**src/rtl/audio_out_pkg.sv**
```systemverilog
// Shared types and constants for the two-source audio stream arbiter:
// FSM states, CSR map, CTRL bit positions, ID word and a saturating counter helper.
package audio_out_pkg;

    typedef enum logic [1:0] {
        ST_IDLE   = 2'd0,
        ST_GRANT0 = 2'd1,
        ST_GRANT1 = 2'd2
    } state_t;

    localparam logic [2:0] CSR_CTRL     = 3'd0;
    localparam logic [2:0] CSR_STATUS   = 3'd1;
    localparam logic [2:0] CSR_PKT_CNT0 = 3'd2;
    localparam logic [2:0] CSR_PKT_CNT1 = 3'd3;
    localparam logic [2:0] CSR_DROP_CNT = 3'd4;
    localparam logic [2:0] CSR_ID       = 3'd5;

    localparam int CTRL_EN0   = 0;
    localparam int CTRL_EN1   = 1;
    localparam int CTRL_FIXED = 2;
    localparam int CTRL_CLR   = 3;

    localparam logic [31:0] ARB_ID = 32'h4155_4152;

    typedef struct packed {
        logic       fixed;
        logic [1:0] en;
    } ctrl_t;

    function automatic logic [31:0] sat_add32(input logic [31:0] a, input logic [1:0] inc);
        logic [32:0] sum;
        sum = {1'b0, a} + {31'd0, inc};
        return sum[32] ? 32'hFFFF_FFFF : sum[31:0];
    endfunction

endpackage

```
**src/rtl/rr_arb2.sv**
```systemverilog
// Two-way picker: round-robin against the last served source, or source 0 priority when fixed.
// Purely combinational, no backpressure; the caller registers the result.
module rr_arb2 (
    input  logic [1:0] req,
    input  logic       fixed,
    input  logic       last,
    output logic       gnt_vld,
    output logic       gnt_idx
);

    always_comb begin
        gnt_vld = |req;
        gnt_idx = 1'b0;
        if (req == 2'b11) begin
            gnt_idx = fixed ? 1'b0 : ~last;
        end else if (req[1]) begin
            gnt_idx = 1'b1;
        end
    end

endmodule

```
**src/rtl/audio_stream_arb.sv**
```systemverilog
// Packet-granular 2:1 audio stream arbiter with CSR block; one registered cycle IDLE->GRANT, then
// zero-latency passthrough where m_ready backpressures only the granted source. Reads return next cycle.
module audio_stream_arb
    import audio_out_pkg::*;
#(
    parameter int DATA_W = 1
) (
    input  logic                  d_clock,
    input  logic                  d_reset,
    input  logic [1:0]            s_data_valid,
    output logic [1:0]            s_ready,
    input  logic [1:0]            s_start_packet,
    input  logic [1:0]            s_end_packet,
    input  logic [2*DATA_W-1:0]   s_data,
    output logic                  m_data_valid,
    input  logic                  m_ready,
    output logic                  m_start_packet,
    output logic                  m_end_packet,
    output logic [DATA_W-1:0]     m_data,
    input  logic [2:0]            iCSR_ADDRESS,
    input  logic                  iCSR_READ,
    input  logic                  iCSR_WRITE,
    input  logic [31:0]           iCSR_WRITE_DATA,
    output logic [31:0]           oCSR_READ_DATA
);

    state_t      state, state_nxt;
    ctrl_t       ctrl;
    logic        last;
    logic [31:0] pkt_cnt0, pkt_cnt1, drop_cnt;
    logic [1:0]  cand, drop;
    logic [1:0]  drop_inc;
    logic        gnt_vld, gnt_idx;
    logic        sel, eop_acc;
    logic        ctrl_wr, cnt_clr;
    logic [31:0] rd_dat;
    logic        wdata_unused;

    assign sel      = (state == ST_GRANT1);
    assign cand     = ctrl.en & s_data_valid & s_start_packet;
    // Non-SOP beats offered while idle belong to no packet: accept and discard them.
    assign drop     = (state == ST_IDLE) ? (ctrl.en & s_data_valid & ~s_start_packet) : 2'b00;
    assign drop_inc = {1'b0, drop[0]} + {1'b0, drop[1]};

    assign ctrl_wr      = iCSR_WRITE && (iCSR_ADDRESS == CSR_CTRL);
    assign cnt_clr      = ctrl_wr && iCSR_WRITE_DATA[CTRL_CLR];
    assign wdata_unused = ^iCSR_WRITE_DATA[31:4];

    rr_arb2 u_rr_arb2 (
        .req     (cand),
        .fixed   (ctrl.fixed),
        .last    (last),
        .gnt_vld (gnt_vld),
        .gnt_idx (gnt_idx)
    );

    always_comb begin
        state_nxt      = state;
        s_ready        = 2'b00;
        m_data_valid   = 1'b0;
        m_start_packet = 1'b0;
        m_end_packet   = 1'b0;
        m_data         = '0;
        eop_acc        = 1'b0;
        case (state)
            ST_IDLE: begin
                s_ready = drop;
                if (gnt_vld) begin
                    state_nxt = gnt_idx ? ST_GRANT1 : ST_GRANT0;
                end
            end
            ST_GRANT0, ST_GRANT1: begin
                // Enable is not consulted here so a packet in flight always completes.
                m_data_valid   = s_data_valid[sel];
                m_start_packet = s_start_packet[sel];
                m_end_packet   = s_end_packet[sel];
                m_data         = sel ? s_data[DATA_W +: DATA_W] : s_data[0 +: DATA_W];
                s_ready        = sel ? {m_ready, 1'b0} : {1'b0, m_ready};
                if (s_data_valid[sel] && m_ready && s_end_packet[sel]) begin
                    eop_acc   = 1'b1;
                    state_nxt = ST_IDLE;
                end
            end
            default: state_nxt = ST_IDLE;
        endcase
    end

    always_comb begin
        rd_dat = '0;
        case (iCSR_ADDRESS)
            CSR_CTRL: begin
                rd_dat[CTRL_EN0]   = ctrl.en[0];
                rd_dat[CTRL_EN1]   = ctrl.en[1];
                rd_dat[CTRL_FIXED] = ctrl.fixed;
            end
            CSR_STATUS:   rd_dat[2:0] = {last, sel, (state != ST_IDLE)};
            CSR_PKT_CNT0: rd_dat = pkt_cnt0;
            CSR_PKT_CNT1: rd_dat = pkt_cnt1;
            CSR_DROP_CNT: rd_dat = drop_cnt;
            CSR_ID:       rd_dat = ARB_ID;
            default:      rd_dat = '0;
        endcase
    end

    always_ff @(posedge d_clock) begin
        if (d_reset) begin
            state          <= ST_IDLE;
            ctrl           <= '0;
            last           <= 1'b1;
            pkt_cnt0       <= '0;
            pkt_cnt1       <= '0;
            drop_cnt       <= '0;
            oCSR_READ_DATA <= '0;
        end else begin
            state <= state_nxt;
            if (eop_acc) begin
                last <= sel;
            end
            if (ctrl_wr) begin
                ctrl.en[0] <= iCSR_WRITE_DATA[CTRL_EN0];
                ctrl.en[1] <= iCSR_WRITE_DATA[CTRL_EN1];
                ctrl.fixed <= iCSR_WRITE_DATA[CTRL_FIXED];
            end
            // Clear has priority over any increment landing on the same edge.
            if (cnt_clr) begin
                pkt_cnt0 <= '0;
                pkt_cnt1 <= '0;
                drop_cnt <= '0;
            end else begin
                if (eop_acc && !sel) pkt_cnt0 <= pkt_cnt0 + 32'd1;
                if (eop_acc && sel)  pkt_cnt1 <= pkt_cnt1 + 32'd1;
                drop_cnt <= sat_add32(drop_cnt, drop_inc);
            end
            if (iCSR_READ) begin
                oCSR_READ_DATA <= rd_dat;
            end
        end
    end

endmodule

```
**config.mk**
```make
export PLATFORM = ihp-sg13g2
export DESIGN_NAME = audio_stream_arb
export DESIGN_NICKNAME = d
export VERILOG_FILES = /design/src/rtl/audio_out_pkg.sv /design/src/rtl/rr_arb2.sv /design/src/rtl/audio_stream_arb.sv
export SDC_FILE = /design/constraint.sdc
export NUM_CORES = 1
export LEC_CHECK = 0
export ABC_CLOCK_PERIOD_IN_PS = 1600
export BUFFER_PORTS_ARGS = -buffer_cell sg13g2_buf_1
export CAP_MARGIN = 20
export CORE_MARGIN = 30
export CORE_UTILIZATION = 40
export CTS_CLUSTER_SIZE = 6
export DETAILED_ROUTE_END_ITERATION = 16
export HOLD_SLACK_MARGIN = 0.02
export PLACE_DENSITY = 0.58
export SETUP_SLACK_MARGIN = 0.4
export SYNTH_ARGS = -nofsm -noshare
export SYNTH_HDL_FRONTEND = slang
export SYNTH_SLANG_ARGS = --single-unit
```
**constraint.sdc**
```tcl
create_clock -name d_clock -period 1.6 [get_ports d_clock]
set_input_delay 0.32 -clock d_clock [delete_from_list [all_inputs] [get_ports d_clock]]
set_output_delay 0.32 -clock d_clock [all_outputs]
set_load 0.005 [all_outputs]
```
==> results of run 1 <==
## power groups by stage
stage / combinational (mW) / clock [mW] / sequential (mW)
after detailed placement: 0.286 / 0 / 4.63
after CTS: 0.292 / 4.25 / 4.60
after floorplan: 0.175 / 0 / 4.63
after global routing: 0.334 / 4.41 / 4.60
after global placement: 0.286 / 0 / 4.63
final: 0.293 / 4.21 / 4.60
## kinds of logic after synthesis
kind of cell	count (synthesis)
simple gates	339
compound gates	136
flops	134
buf+inv	92
xor+xnor	80
mux	22
other cells	1
## worst paths after layout
check | end | depth (start not counted)
hold reg to reg | oCSR_READ_DATA[30] | 2
setup reg to reg | pkt_cnt1[17] | 10
setup / recovery | pkt_cnt1[17] | 10
hold / removal | ctrl[2] | 4
## through the flow
| stage | hold WS, ns | total power [mW] | util |
|---|---|---|---|
| 3_3_place_gp | 0.288 | 4.92 | 0.469 |
| 3_5_place_dp | 0.294 | 4.92 | 0.469 |
| 2_1_floorplan | 0.276 | 4.81 | - |
| 6_report | 0.194 | 9.10 | 0.555 |
| 4_1_cts | 0.165 | 9.14 | 0.542 |
| 5_1_grt | 0.204 | 9.35 | 0.555 |
## cell usage after synthesis
library cell	instances
or3_1	1
buf_4	3
nand4_1	27
xor2_1	36
nand3_1	21
dfrbpq_1	134
a21o_1	5
a21oi_1	20
o21ai_1	74
nand2b_1	4
inv_4	1
and4_2	1
nor2b_1	11
a21oi_2	1
a221oi_1	11
and4_1	11
nor3_1	24
tiehi	1
buf_1	55
or2_1	4
nor2_1	124
mux4_1	2
nor4_2	3
buf_2	7
and2_1	24
a22oi_1	25
nand3b_1	4
and3_1	8
inv_1	26
xnor2_1	44
nor4_1	9
nand2_1	62
nor3_2	1
mux2_1	20
## timing repair
item | CTS | global route
pin swaps | 53 | 45
gates resized for setup | 77 | 52
hold buffers | 0 | 0
setup buffers | 58 | 30
endpoints found under the setup margin | 85 | 92
## final cells by class
type                    count  area share
tie cells                 134      0.0545
repair buffers            260       0.128
clock buffers              49      0.0844
flip-flops and latches    134       0.370
clock inverters             6     0.00183
inverters                  27     0.00855
multi-input cells         577       0.353
## flip-flops by register name, indices dropped and copies added (netlist names)
name,cells
state,2
oCSR_READ_DATA,32
ctrl,3
pkt_cnt1,32
drop_cnt,32
last,1
pkt_cnt0,32
## per-layer routing
layer | track usage | share of wire
Metal4 | 0.000448 | 0.021
Metal5 | 0 | 0
Metal2 | 0.166 | 0.55
Metal3 | 0.104 | 0.43
## placed cells by master (no fill, tap or decap), types with 3 or more instances in the layout
cell / Yosys / layout
buf_1: 55 / 185
tiehi: 1 / 134
dfrbpq_1: 134 / 116
nor2_1: 124 / 110
o21ai_1: 74 / 74
buf_2: 7 / 55
buf_8: 0 / 50
nand2_1: 62 / 47
xnor2_1: 44 / 44
xor2_1: 36 / 36
inv_1: 26 / 32
nand4_1: 27 / 27
a22oi_1: 25 / 25
nand3_1: 21 / 21
mux2_1: 20 / 20
dfrbpq_2: 0 / 18
buf_16: 0 / 16
and2_1: 24 / 15
nand2_2: 0 / 15
nor2_2: 0 / 14
nor3_1: 24 / 14
a21oi_1: 20 / 14
nor4_2: 3 / 12
nor3_2: 1 / 11
a221oi_1: 11 / 11
and2_2: 0 / 9
and3_1: 8 / 8
and4_1: 11 / 8
a21oi_2: 1 / 7
nor2b_2: 0 / 6
nor2b_1: 11 / 5
nand3b_1: 4 / 4
a21o_1: 5 / 4
and4_2: 1 / 4
or2_1: 4 / 3
nand2b_1: 4 / 3
buf_4: 3 / 3
## worst max-delay path: stages, from the launching register on
cell and delay (ns):
dfrbpq_2 0.19, buf_2 0.08, buf_2 0.08, nand2b_2 0.12
nor3_2 0.13, buf_8 0.12, buf_1 0.07, and2_2 0.15
nand4_1 0.16, xor2_1 0.14, nor2_1 0.06
==> results.tsv, run 1 <==
metric	value	unit
status	complete, but fails checks	
failing checks	max-fanout violations	
max-fanout violation count	1	
gp weighted congestion	0.506	
kind of critical path	reg2reg	
Area growth syn-to-layout	35.5	%
flop and latch count out of synthesis	134	
R2R setup slack	0.19	ns
# placed instances	1044	
vias in the first global route	6500	
clock latency on the worst-skew pair	0.38	ns
Die Height	241	um
tap cells	0	
startpoint types	flip-flop	
Placeable Area	32100	sq um
top cell type's share of synthesized area	0.499	
Worst Tran Pin Value	0.270	ns
Final Instance Count excl. Fillers	1187	
# IOs	86	
hold crit path type	in2reg	
Mapped Avg Cell Area	16.4	sq um
DRC viols	0	
total CTS buffers	49	
fill cell count	1817	
Finished Cell Area	17800	sq um
area of the multi-input gates	6290	sq um
sequential share of power	0.505	
Finish-stage setup viols	0	
# nets final	1231	
WP data required	1.85	ns
RR Startpoint	state[0]	
overall routed net length	28.6	mm
Detail Placement HPWL	20.9	mm
Pint	7.66	mW
Die X	241	um
Cell variety after synth	34	
Port Buffers	57	
Clock transition at path regs	0.03	ns
Slew headroom	0.892	
Switching Share	0.158	
power per cell area	510	nW/um^2
largest family of logic cells by synthesized area	simple AND/OR/NAND/NOR gates	
setup TNS	0	ns
Setup crit end kind	flip-flop	
DRT antenna net count	0	
IR drop worst, VDD	11.0	mV
Metal3 Routed Length	12.2	mm
root buf cell	buf_8	
drt wl/cell	24.1	um
max-cap violations	0	
initial antenna violation count	0	
Max Fanout on Critical Path	7	
Max Clock Skew	0.0169	ns
Synthesis Warnings	1	
mux share of post-synthesis cell area	0.0334	
Slew Limit Fails	0	
crit path from	state[0]	
DRT Metal2 WL	15.8	mm
GRT Total Usage	0.0658	
Final min period	1.41	ns
period utilization	0.880	
Metal4 routed WL	606	um
CTS tree	done	
data arrival time of the critical path	1.66	ns
Placed Area	15100	sq um
synth top area cells	dfrbpq_1 50%, nor2_1 6.8%, o21ai_1 5.1%	
layout cell share with drive strength beyond 1	0.189	
RSZ-0062 raised after global routing	yes	
Worst Slack Setup Final	0.192	ns
GR Overflow Total	0	
TritonCTS Sinks	134	
Vias/cell	5.33	
sequential share of the synthesized area	0.499	
initial core utilization	0.409	
Sequential Area	6600	sq um
simple-gate portion of the synthesized area	0.225	
CTS max path bufs	3	
cell taking the most area after synthesis	dfrbpq_1	
row count	47	
pre-CTS WS	-0.0857	ns
Sw Pwr	1.44	mW
Die Area	58300	sq um
vias post-DR	6324	
1st-pass router iterations	4	
first-pass GRT wire length	44.0	mm
diode count	0	
Final Hold Viols	0	
Clock power frac	0.463	
worst hold start	iCSR_WRITE_DATA[2]	
xor/xnor share of the synthesized area	0.0883	
H-tree levels	5	
Synth Instances	804	
Cell Area, Synth	13200	sq um
Gate power share	0.032	
First DRT Iteration DRCs	309	
largest net degree at the start of global routing	17	
compound-gate portion of the synthesized area	0.104	
FMAX	710	MHz
Static Leak	990	nW
Note: power is estimated with default switching activity, not from simulation.
==> run 2, diff against run 1 <==
--- a/config.mk
+++ b/config.mk
@@ -17,4 +17,5 @@
 export SETUP_SLACK_MARGIN = 0.4
 export SYNTH_ARGS = -nofsm -noshare
 export SYNTH_HDL_FRONTEND = slang
+export SYNTH_HIERARCHICAL = 1
 export SYNTH_SLANG_ARGS = --single-unit
==> results.tsv, run 2 <==
metric	value	unit	change
status	complete, but fails checks		
failing checks	max-fanout violations		
compound-gate portion of the synthesized area	0.134		+0.0310
startpoint types	flip-flop		
Metal4 routed WL	914	um	+51%
# IOs	86		unchanged
Final Hold Viols	0		unchanged
Cell Area, Synth	14300	sq um	+8.6%
max-cap violations	0		unchanged
Die Area	62000	sq um	+6.4%
Static Leak	1120	nW	+13%
WHS	0.215	ns	+0.0213 ns
Synthesis Warnings	4		+3
clock latency on the worst-skew pair	0.39	ns	about the same
layout cell share with drive strength beyond 1	0.161		-0.0276
largest net degree at the start of global routing	17		unchanged
Max stage delay on crit path	0.18	ns	about the same
cell taking the most area after synthesis	dfrbpq_1		
Placeable Area	34900	sq um	+8.7%
Detail Placement HPWL	24.5	mm	+17%
Port Buffers	57		unchanged
Slew headroom	0.896		+0.00352
Switching Share	0.161		+0.00216
kind of critical path	reg2out		
GRT Total Usage	0.0687		+0.00288
most common cell in the netlist	dfrbpq_1		
gp weighted congestion	0.504		-0.42%
Top FF cell, synth	dfrbpq_1		
simple-gate portion of the synthesized area	0.255		+0.0296
crit path cell chain	nand3b_1, buf_1, nor2_2, a21oi_2, nor2_2, buf_2		
flop and latch count out of synthesis	134		unchanged
final core occ	0.531		-0.0236
data arrival time of the critical path	1.07	ns	-0.59 ns
period utilization	0.869		-0.0113
First DRT Iteration DRCs	355		+15%
Die Height	249	um	+3.2%
overall routed net length	32.6	mm	+14%
Post-synth top cells	134 x dfrbpq_1, 82 x nor2_1, 75 x a21oi_1, 71 x o21ai_1, 54 x buf_1		
DRT Metal2 WL	17.4	mm	+10%
row count	49		+4.3%
RSZ-0062 raised after global routing	yes		
mux share of post-synthesis cell area	0.0152		-0.0181
Area growth syn-to-layout	29.8	%	
vias in the first global route	7230		+11%
CTS tree	done		
GR Overflow Total	0		unchanged
TritonCTS Sinks	134		unchanged
Clock power frac	0.466		+0.003
FMAX	720	MHz	+1.3%
sequential share of power	0.503		-0.002
Synth Instances	913		+14%
Finish-stage setup viols	0		unchanged
Cell variety after synth	33		-2.9%
most frequent CP cell	nor2_2		
Sw Pwr	1.46	mW	+1.3%
synth top area cells	dfrbpq_1 46%, a21oi_1 4.8%, o21ai_1 4.5%		
total power	9.10	mW	about the same
H-tree levels	5		unchanged
Max Fanout on Critical Path	3		-4
xor/xnor share of the synthesized area	0.0559		-0.0324
Final Instance Count excl. Fillers	1254		+5.6%
DRT antenna net count	0		unchanged
Gate power share	0.031		about the same
Vias/cell	5.76		+8.1%
Setup crit end kind	output pin		
first-pass GRT wire length	49.0	mm	+11%
Worst Tran Pin Value	0.262	ns	-0.00883 ns
diode count	0		unchanged
DRC viols	0		unchanged
Slew Limit Fails	0		unchanged
commonest non-fill, non-tap cell in the layout	buf_1		
CTS max path bufs	3		unchanged
tap cells	0		unchanged
root buf cell	buf_8		
IR drop worst, VDD	25.0	mV	+130%
Final min period	1.39	ns	-0.0180 ns
Die X	249	um	+3.2%
sequential share of the synthesized area	0.459		-0.0396
Max Clock Skew	0.0331	ns	+0.0162 ns
Clock transition at path regs	0.02	ns	about the same
initial core utilization	0.409		about the same
max-fanout violation count	1		unchanged
hold crit path type	in2reg		
most frequent cells in the layout	185 x buf_1, 134 x tiehi, 111 x dfrbpq_1, 76 x nor2_1, 71 x o21ai_1		
largest family of logic cells by synthesized area	simple AND/OR/NAND/NOR gates		
1st-pass router iterations	4		unchanged
Metal3 Routed Length	14.2	mm	+17%
WP data required	1.28	ns	-0.57 ns
drt wl/cell	26.0	um	+7.9%
total CTS buffers	49		unchanged
power per cell area	490	nW/um^2	-4.0%
setup TNS	0	ns	unchanged
top cell type's share of synthesized area	0.459		-0.0396
# nets final	1298		+5.4%
Mapped Avg Cell Area	15.7	sq um	-4.3%
# placed instances	1128		+8.0%
crit path max-delay cell type	dfrbpq_2		
initial antenna violation count	0		unchanged
vias post-DR	7220		+14%
Pint	7.63	mW	-0.32%
run 2: layer usage:
layer   share of wire  vias to the layer above  track usage
Metal3           0.44                      138        0.109
Metal2           0.54                     3235        0.169
Metal1              -                     3847            -
Metal4          0.028                        0      0.00370
Metal5              0                        -            0
run 2: worst max-delay path: cells and delay by family, from the launching register on:
family                 cells  cell delay, ns
buffers and inverters      2            0.21
AOI/OAI and AO/OA          1            0.04
DFF                        1            0.18
and+or+nand+nor            3            0.28
run 2: path summary, 6_finish.rpt:
check	end	slack [ns]	depth (start not counted)	startpoint
worst max-delay path	s_ready[1]	0.21	6	ctrl[1]
worst min-delay path	ctrl[2]	0.22	3	iCSR_WRITE_DATA[2]
worst max register to register	drop_cnt[30]	0.24	7	drop_cnt[9]
worst min register to register	oCSR_READ_DATA[5]	0.30	2	oCSR_READ_DATA[5]
run 2: metrics by stage:
step	setup slack [ns]	cell area (sq um)
after floorplan	0.248	15500
after global placement	-0.0333	15800
after detailed placement	-0.0342	15800
after CTS	0.243	18100
after global routing	0.0655	18600
final	0.210	18600
run 2: final cells by class:
class	count	area, sq um
repair buffers	254	2400
inverters	32	174
clock inverters	6	32.7
clock buffers	49	1500
fillers	2028	16400
multi-input cells	645	6870
tie cells	134	973
flip-flops and latches	134	6610
run 2: kinds of logic after synthesis:
logic type             after synthesis
other                                1
multiplexers                        12
AND/OR/NAND/NOR                    381
AO/OA/AOI/OAI                      197
flip-flops                         134
buffers and inverters              133
XOR/XNOR                            55
run 2: power by group through the flow:
stage | Combinational [mW] | Clock [mW] | Sequential [mW]
finish | 0.279 | 4.24 | 4.58
detailed placement | 0.270 | 0 | 4.61
CTS | 0.275 | 4.27 | 4.58
global route | 0.315 | 4.48 | 4.58
floorplan | 0.167 | 0 | 4.61
global placement | 0.269 | 0 | 4.61
run 2: timing repair:
item                       in CTS  in global routing
pin swaps                      44                 31
hold buffers                    0                  0
setup endpoints to repair      93                 96
setup buffers                  53                 18
resized for setup              81                 44
==> run 3, diff against run 2 <==
--- a/config.mk
+++ b/config.mk
@@ -5,6 +5,7 @@
 export SDC_FILE = /design/constraint.sdc
 export NUM_CORES = 1
 export LEC_CHECK = 0
+export ABC_AREA = 1
 export ABC_CLOCK_PERIOD_IN_PS = 1600
 export BUFFER_PORTS_ARGS = -buffer_cell sg13g2_buf_1
 export CAP_MARGIN = 20
@@ -13,8 +14,9 @@
 export CTS_CLUSTER_SIZE = 6
 export DETAILED_ROUTE_END_ITERATION = 16
 export HOLD_SLACK_MARGIN = 0.02
-export PLACE_DENSITY = 0.58
+export PLACE_DENSITY = 0.59
 export SETUP_SLACK_MARGIN = 0.4
+export SKIP_LAST_GASP = 1
 export SYNTH_ARGS = -nofsm -noshare
 export SYNTH_HDL_FRONTEND = slang
 export SYNTH_HIERARCHICAL = 1
==> results.tsv, run 3 <==
metric	value	unit	change
sequential share of power	0.504		about the same
Placeable Area	30500	sq um	-13%
Pint	7.65	mW	+0.23%
Cell variety after synth	35		+6.1%
cell taking the most area after synthesis	dfrbpq_1		
failing checks	max-fanout violations, negative setup slack		
Slew Limit Fails	0		unchanged
Detail Placement HPWL	20.5	mm	-16%
Vias/cell	5.23		-9.2%
worst path bufs/invs	19		+17
Post-synth top cells	134 x dfrbpq_1, 90 x inv_1, 82 x a21oi_1, 80 x nor2_1, 73 x nor3_1		
hold crit path type	in2reg		
Gate power share	0.031		about the same
kind of critical path	reg2reg		
clock latency on the worst-skew pair	0.38	ns	about the same
overall routed net length	30.6	mm	-6.2%
Port Buffers	57		unchanged
Synthesis Warnings	4		unchanged
power per cell area	478	nW/um^2	-2.5%
1st-pass router iterations	5		+1
Switching Share	0.162		+0.00119
max-cap violations	0		unchanged
Final Hold Viols	0		unchanged
Die X	236	um	-5.2%
most frequent CP cell	buf_1		
H-tree levels	5		unchanged
Die Height	236	um	-5.2%
WP data required	1.86	ns	+0.58 ns
Clock power frac	0.465		about the same
data arrival time of the critical path	2.90	ns	+1.83 ns
layout cell share with drive strength beyond 1	0.254		+0.0927
Placed Area	15300	sq um	-3.0%
IR drop worst, VDD	11.0	mV	-56%
vias in the first global route	7114		-1.6%
status	complete, but fails checks		
Synth Instances	787		-14%
Finished Cell Area	19100	sq um	+3.0%
DRC viols	0		unchanged
GRT Total Usage	0.0695		+0.000824
# placed instances	1151		+2.0%
First DRT Iteration DRCs	273		-23%
final core occ	0.625		+0.0943
drt wl/cell	22.0	um	-15%
crit path max-delay cell type	dfrbpq_2		
Final Instance Count excl. Fillers	1387		+11%
most common cell in the netlist	dfrbpq_1		
Worst Tran Pin Value	0.275	ns	+0.0134 ns
max-fanout violation count	1		unchanged
root buf cell	buf_8		
fill cell count	1580		-22%
period utilization	1.65		+0.782
# nets final	1430		+10%
Finish-stage setup viols	79		+79
row count	46		-6.1%
flop and latch count out of synthesis	134		unchanged
Top FF cell, synth	dfrbpq_1		
diode count	0		unchanged
gp weighted congestion	0.512		+1.7%
top cell type's share of synthesized area	0.529		+0.0697
Max Clock Skew	0.0162	ns	-0.0169 ns
Worst path top cell family by delay	buffers and inverters		
commonest non-fill, non-tap cell in the layout	buf_1		
total CTS buffers	49		unchanged
FMAX	379	MHz	-47%
sequential share of the synthesized area	0.529		+0.0697
Static Leak	836	nW	-25%
first-pass GRT wire length	45.0	mm	-8.1%
most frequent cells in the layout	351 x buf_1, 134 x tiehi, 130 x dfrbpq_1, 76 x buf_2, 72 x a21oi_1		
tap cells	0		unchanged
Post-CTS Hold Buffers	0		unchanged
Clock transition at path regs	0.02	ns	about the same
Final min period	2.64	ns	+1.25 ns
DRT antenna net count	0		unchanged
initial core utilization	0.406		-0.00278
Max stage delay on crit path	0.19	ns	about the same
RSZ-0062 raised after global routing	yes		
# IOs	86		unchanged
Cell Area, Synth	12400	sq um	-13%
Max Fanout on Critical Path	3		unchanged
synth top area cells	dfrbpq_1 53%, a21oi_1 6.0%, nor3_1 5.3%		
Die Area	55800	sq um	-10%
Slew headroom	0.890		-0.00533
vias post-DR	7249		+0.40%
largest net degree at the start of global routing	17		unchanged
startpoint types	flip-flop		
Setup crit end kind	flip-flop		
GR Overflow Total	0		unchanged
Worst Slack Setup Final	-1.04	ns	-1.25 ns
initial antenna violation count	0		unchanged
Mapped Avg Cell Area	15.8	sq um	+0.74%
Sw Pwr	1.48	mW	+1.1%
CTS max path bufs	3		unchanged
CTS tree	done		
TritonCTS Sinks	134		unchanged
Area growth syn-to-layout	53.9	%	
## run 3: worst paths after layout
kind / startpoint / to / slack, ns / cells after the start
setup / recovery: state[0] / drop_cnt[7] / -1.04 / 30
hold / removal: iCSR_WRITE_DATA[2] / ctrl[2] / 0.11 / 3
setup reg to reg: state[0] / drop_cnt[7] / -1.04 / 30
hold reg to reg: pkt_cnt0[31] / pkt_cnt0[31] / 0.29 / 1
## run 3: worst min-delay path: cells and delay by family
kind	cells	cell delay [ns]
buffers and inverters	2	0.08
AO/OA/AOI/OAI	1	0.04
## run 3: what timing repair did
| item | 4_1_cts | 5_1_grt |
|---|---|---|
| setup endpoints to repair | 97 | 102 |
| pin swaps | 37 | 62 |
| gates resized for setup | 85 | 114 |
| setup buffers | 129 | 51 |
## run 3: power by group through the flow
stage	registers (mW)	logic [mW]	clock network, mW
2_1_floorplan	4.64	0.149	0
5_1_grt	4.60	0.320	4.44
4_1_cts	4.60	0.272	4.28
6_report	4.60	0.281	4.25
3_3_place_gp	4.64	0.263	0
3_5_place_dp	4.64	0.263	0
## run 3: stage by stage
stage                     setup TNS [ns]  power (mW)  hold WS, ns  setup WS (ns)
after floorplan                   -34.86        4.78        0.262         -0.862
after global placement            -42.82        4.90        0.279         -0.859
after detailed placement          -47.88        4.90        0.287         -0.958
after CTS                         -41.16        9.15       0.0821         -0.714
after global routing              -65.88        9.37        0.101          -1.20
final                             -52.20        9.13        0.114          -1.04
## run 3: per-layer routing
layer   GRT usage  wire length [um]  vias to the layer above
Metal4    0.00323              1030                        0
Metal1          -                 -                     3851
Metal5          0                 0                        -
Metal3      0.110             12800                      147
Metal2      0.171             16700                     3251
## run 3: final cells by class
class,instances,area (sq um),share of cell area
tie cells,134,973,0.0509
clock inverters,6,32.7,0.00171
inverters,91,555,0.0291
repair buffers,447,3750,0.196
multi-input cells,525,5710,0.299
clock buffers,50,1510,0.0791
flip-flops and latches,134,6570,0.344
## run 3: logic make-up (layout without fill, tap and decap cells)
logic type	count (synthesis)	in the layout	share of synthesized area
AOI/OAI and AO/OA	187	187	0.152
xor gates and xnor gates	22	22	0.0257
buffers and inverters	127	594	0.0645
DFF	134	134	0.529
other	1	134	0.000585
and+or+nand+nor	316	316	0.228
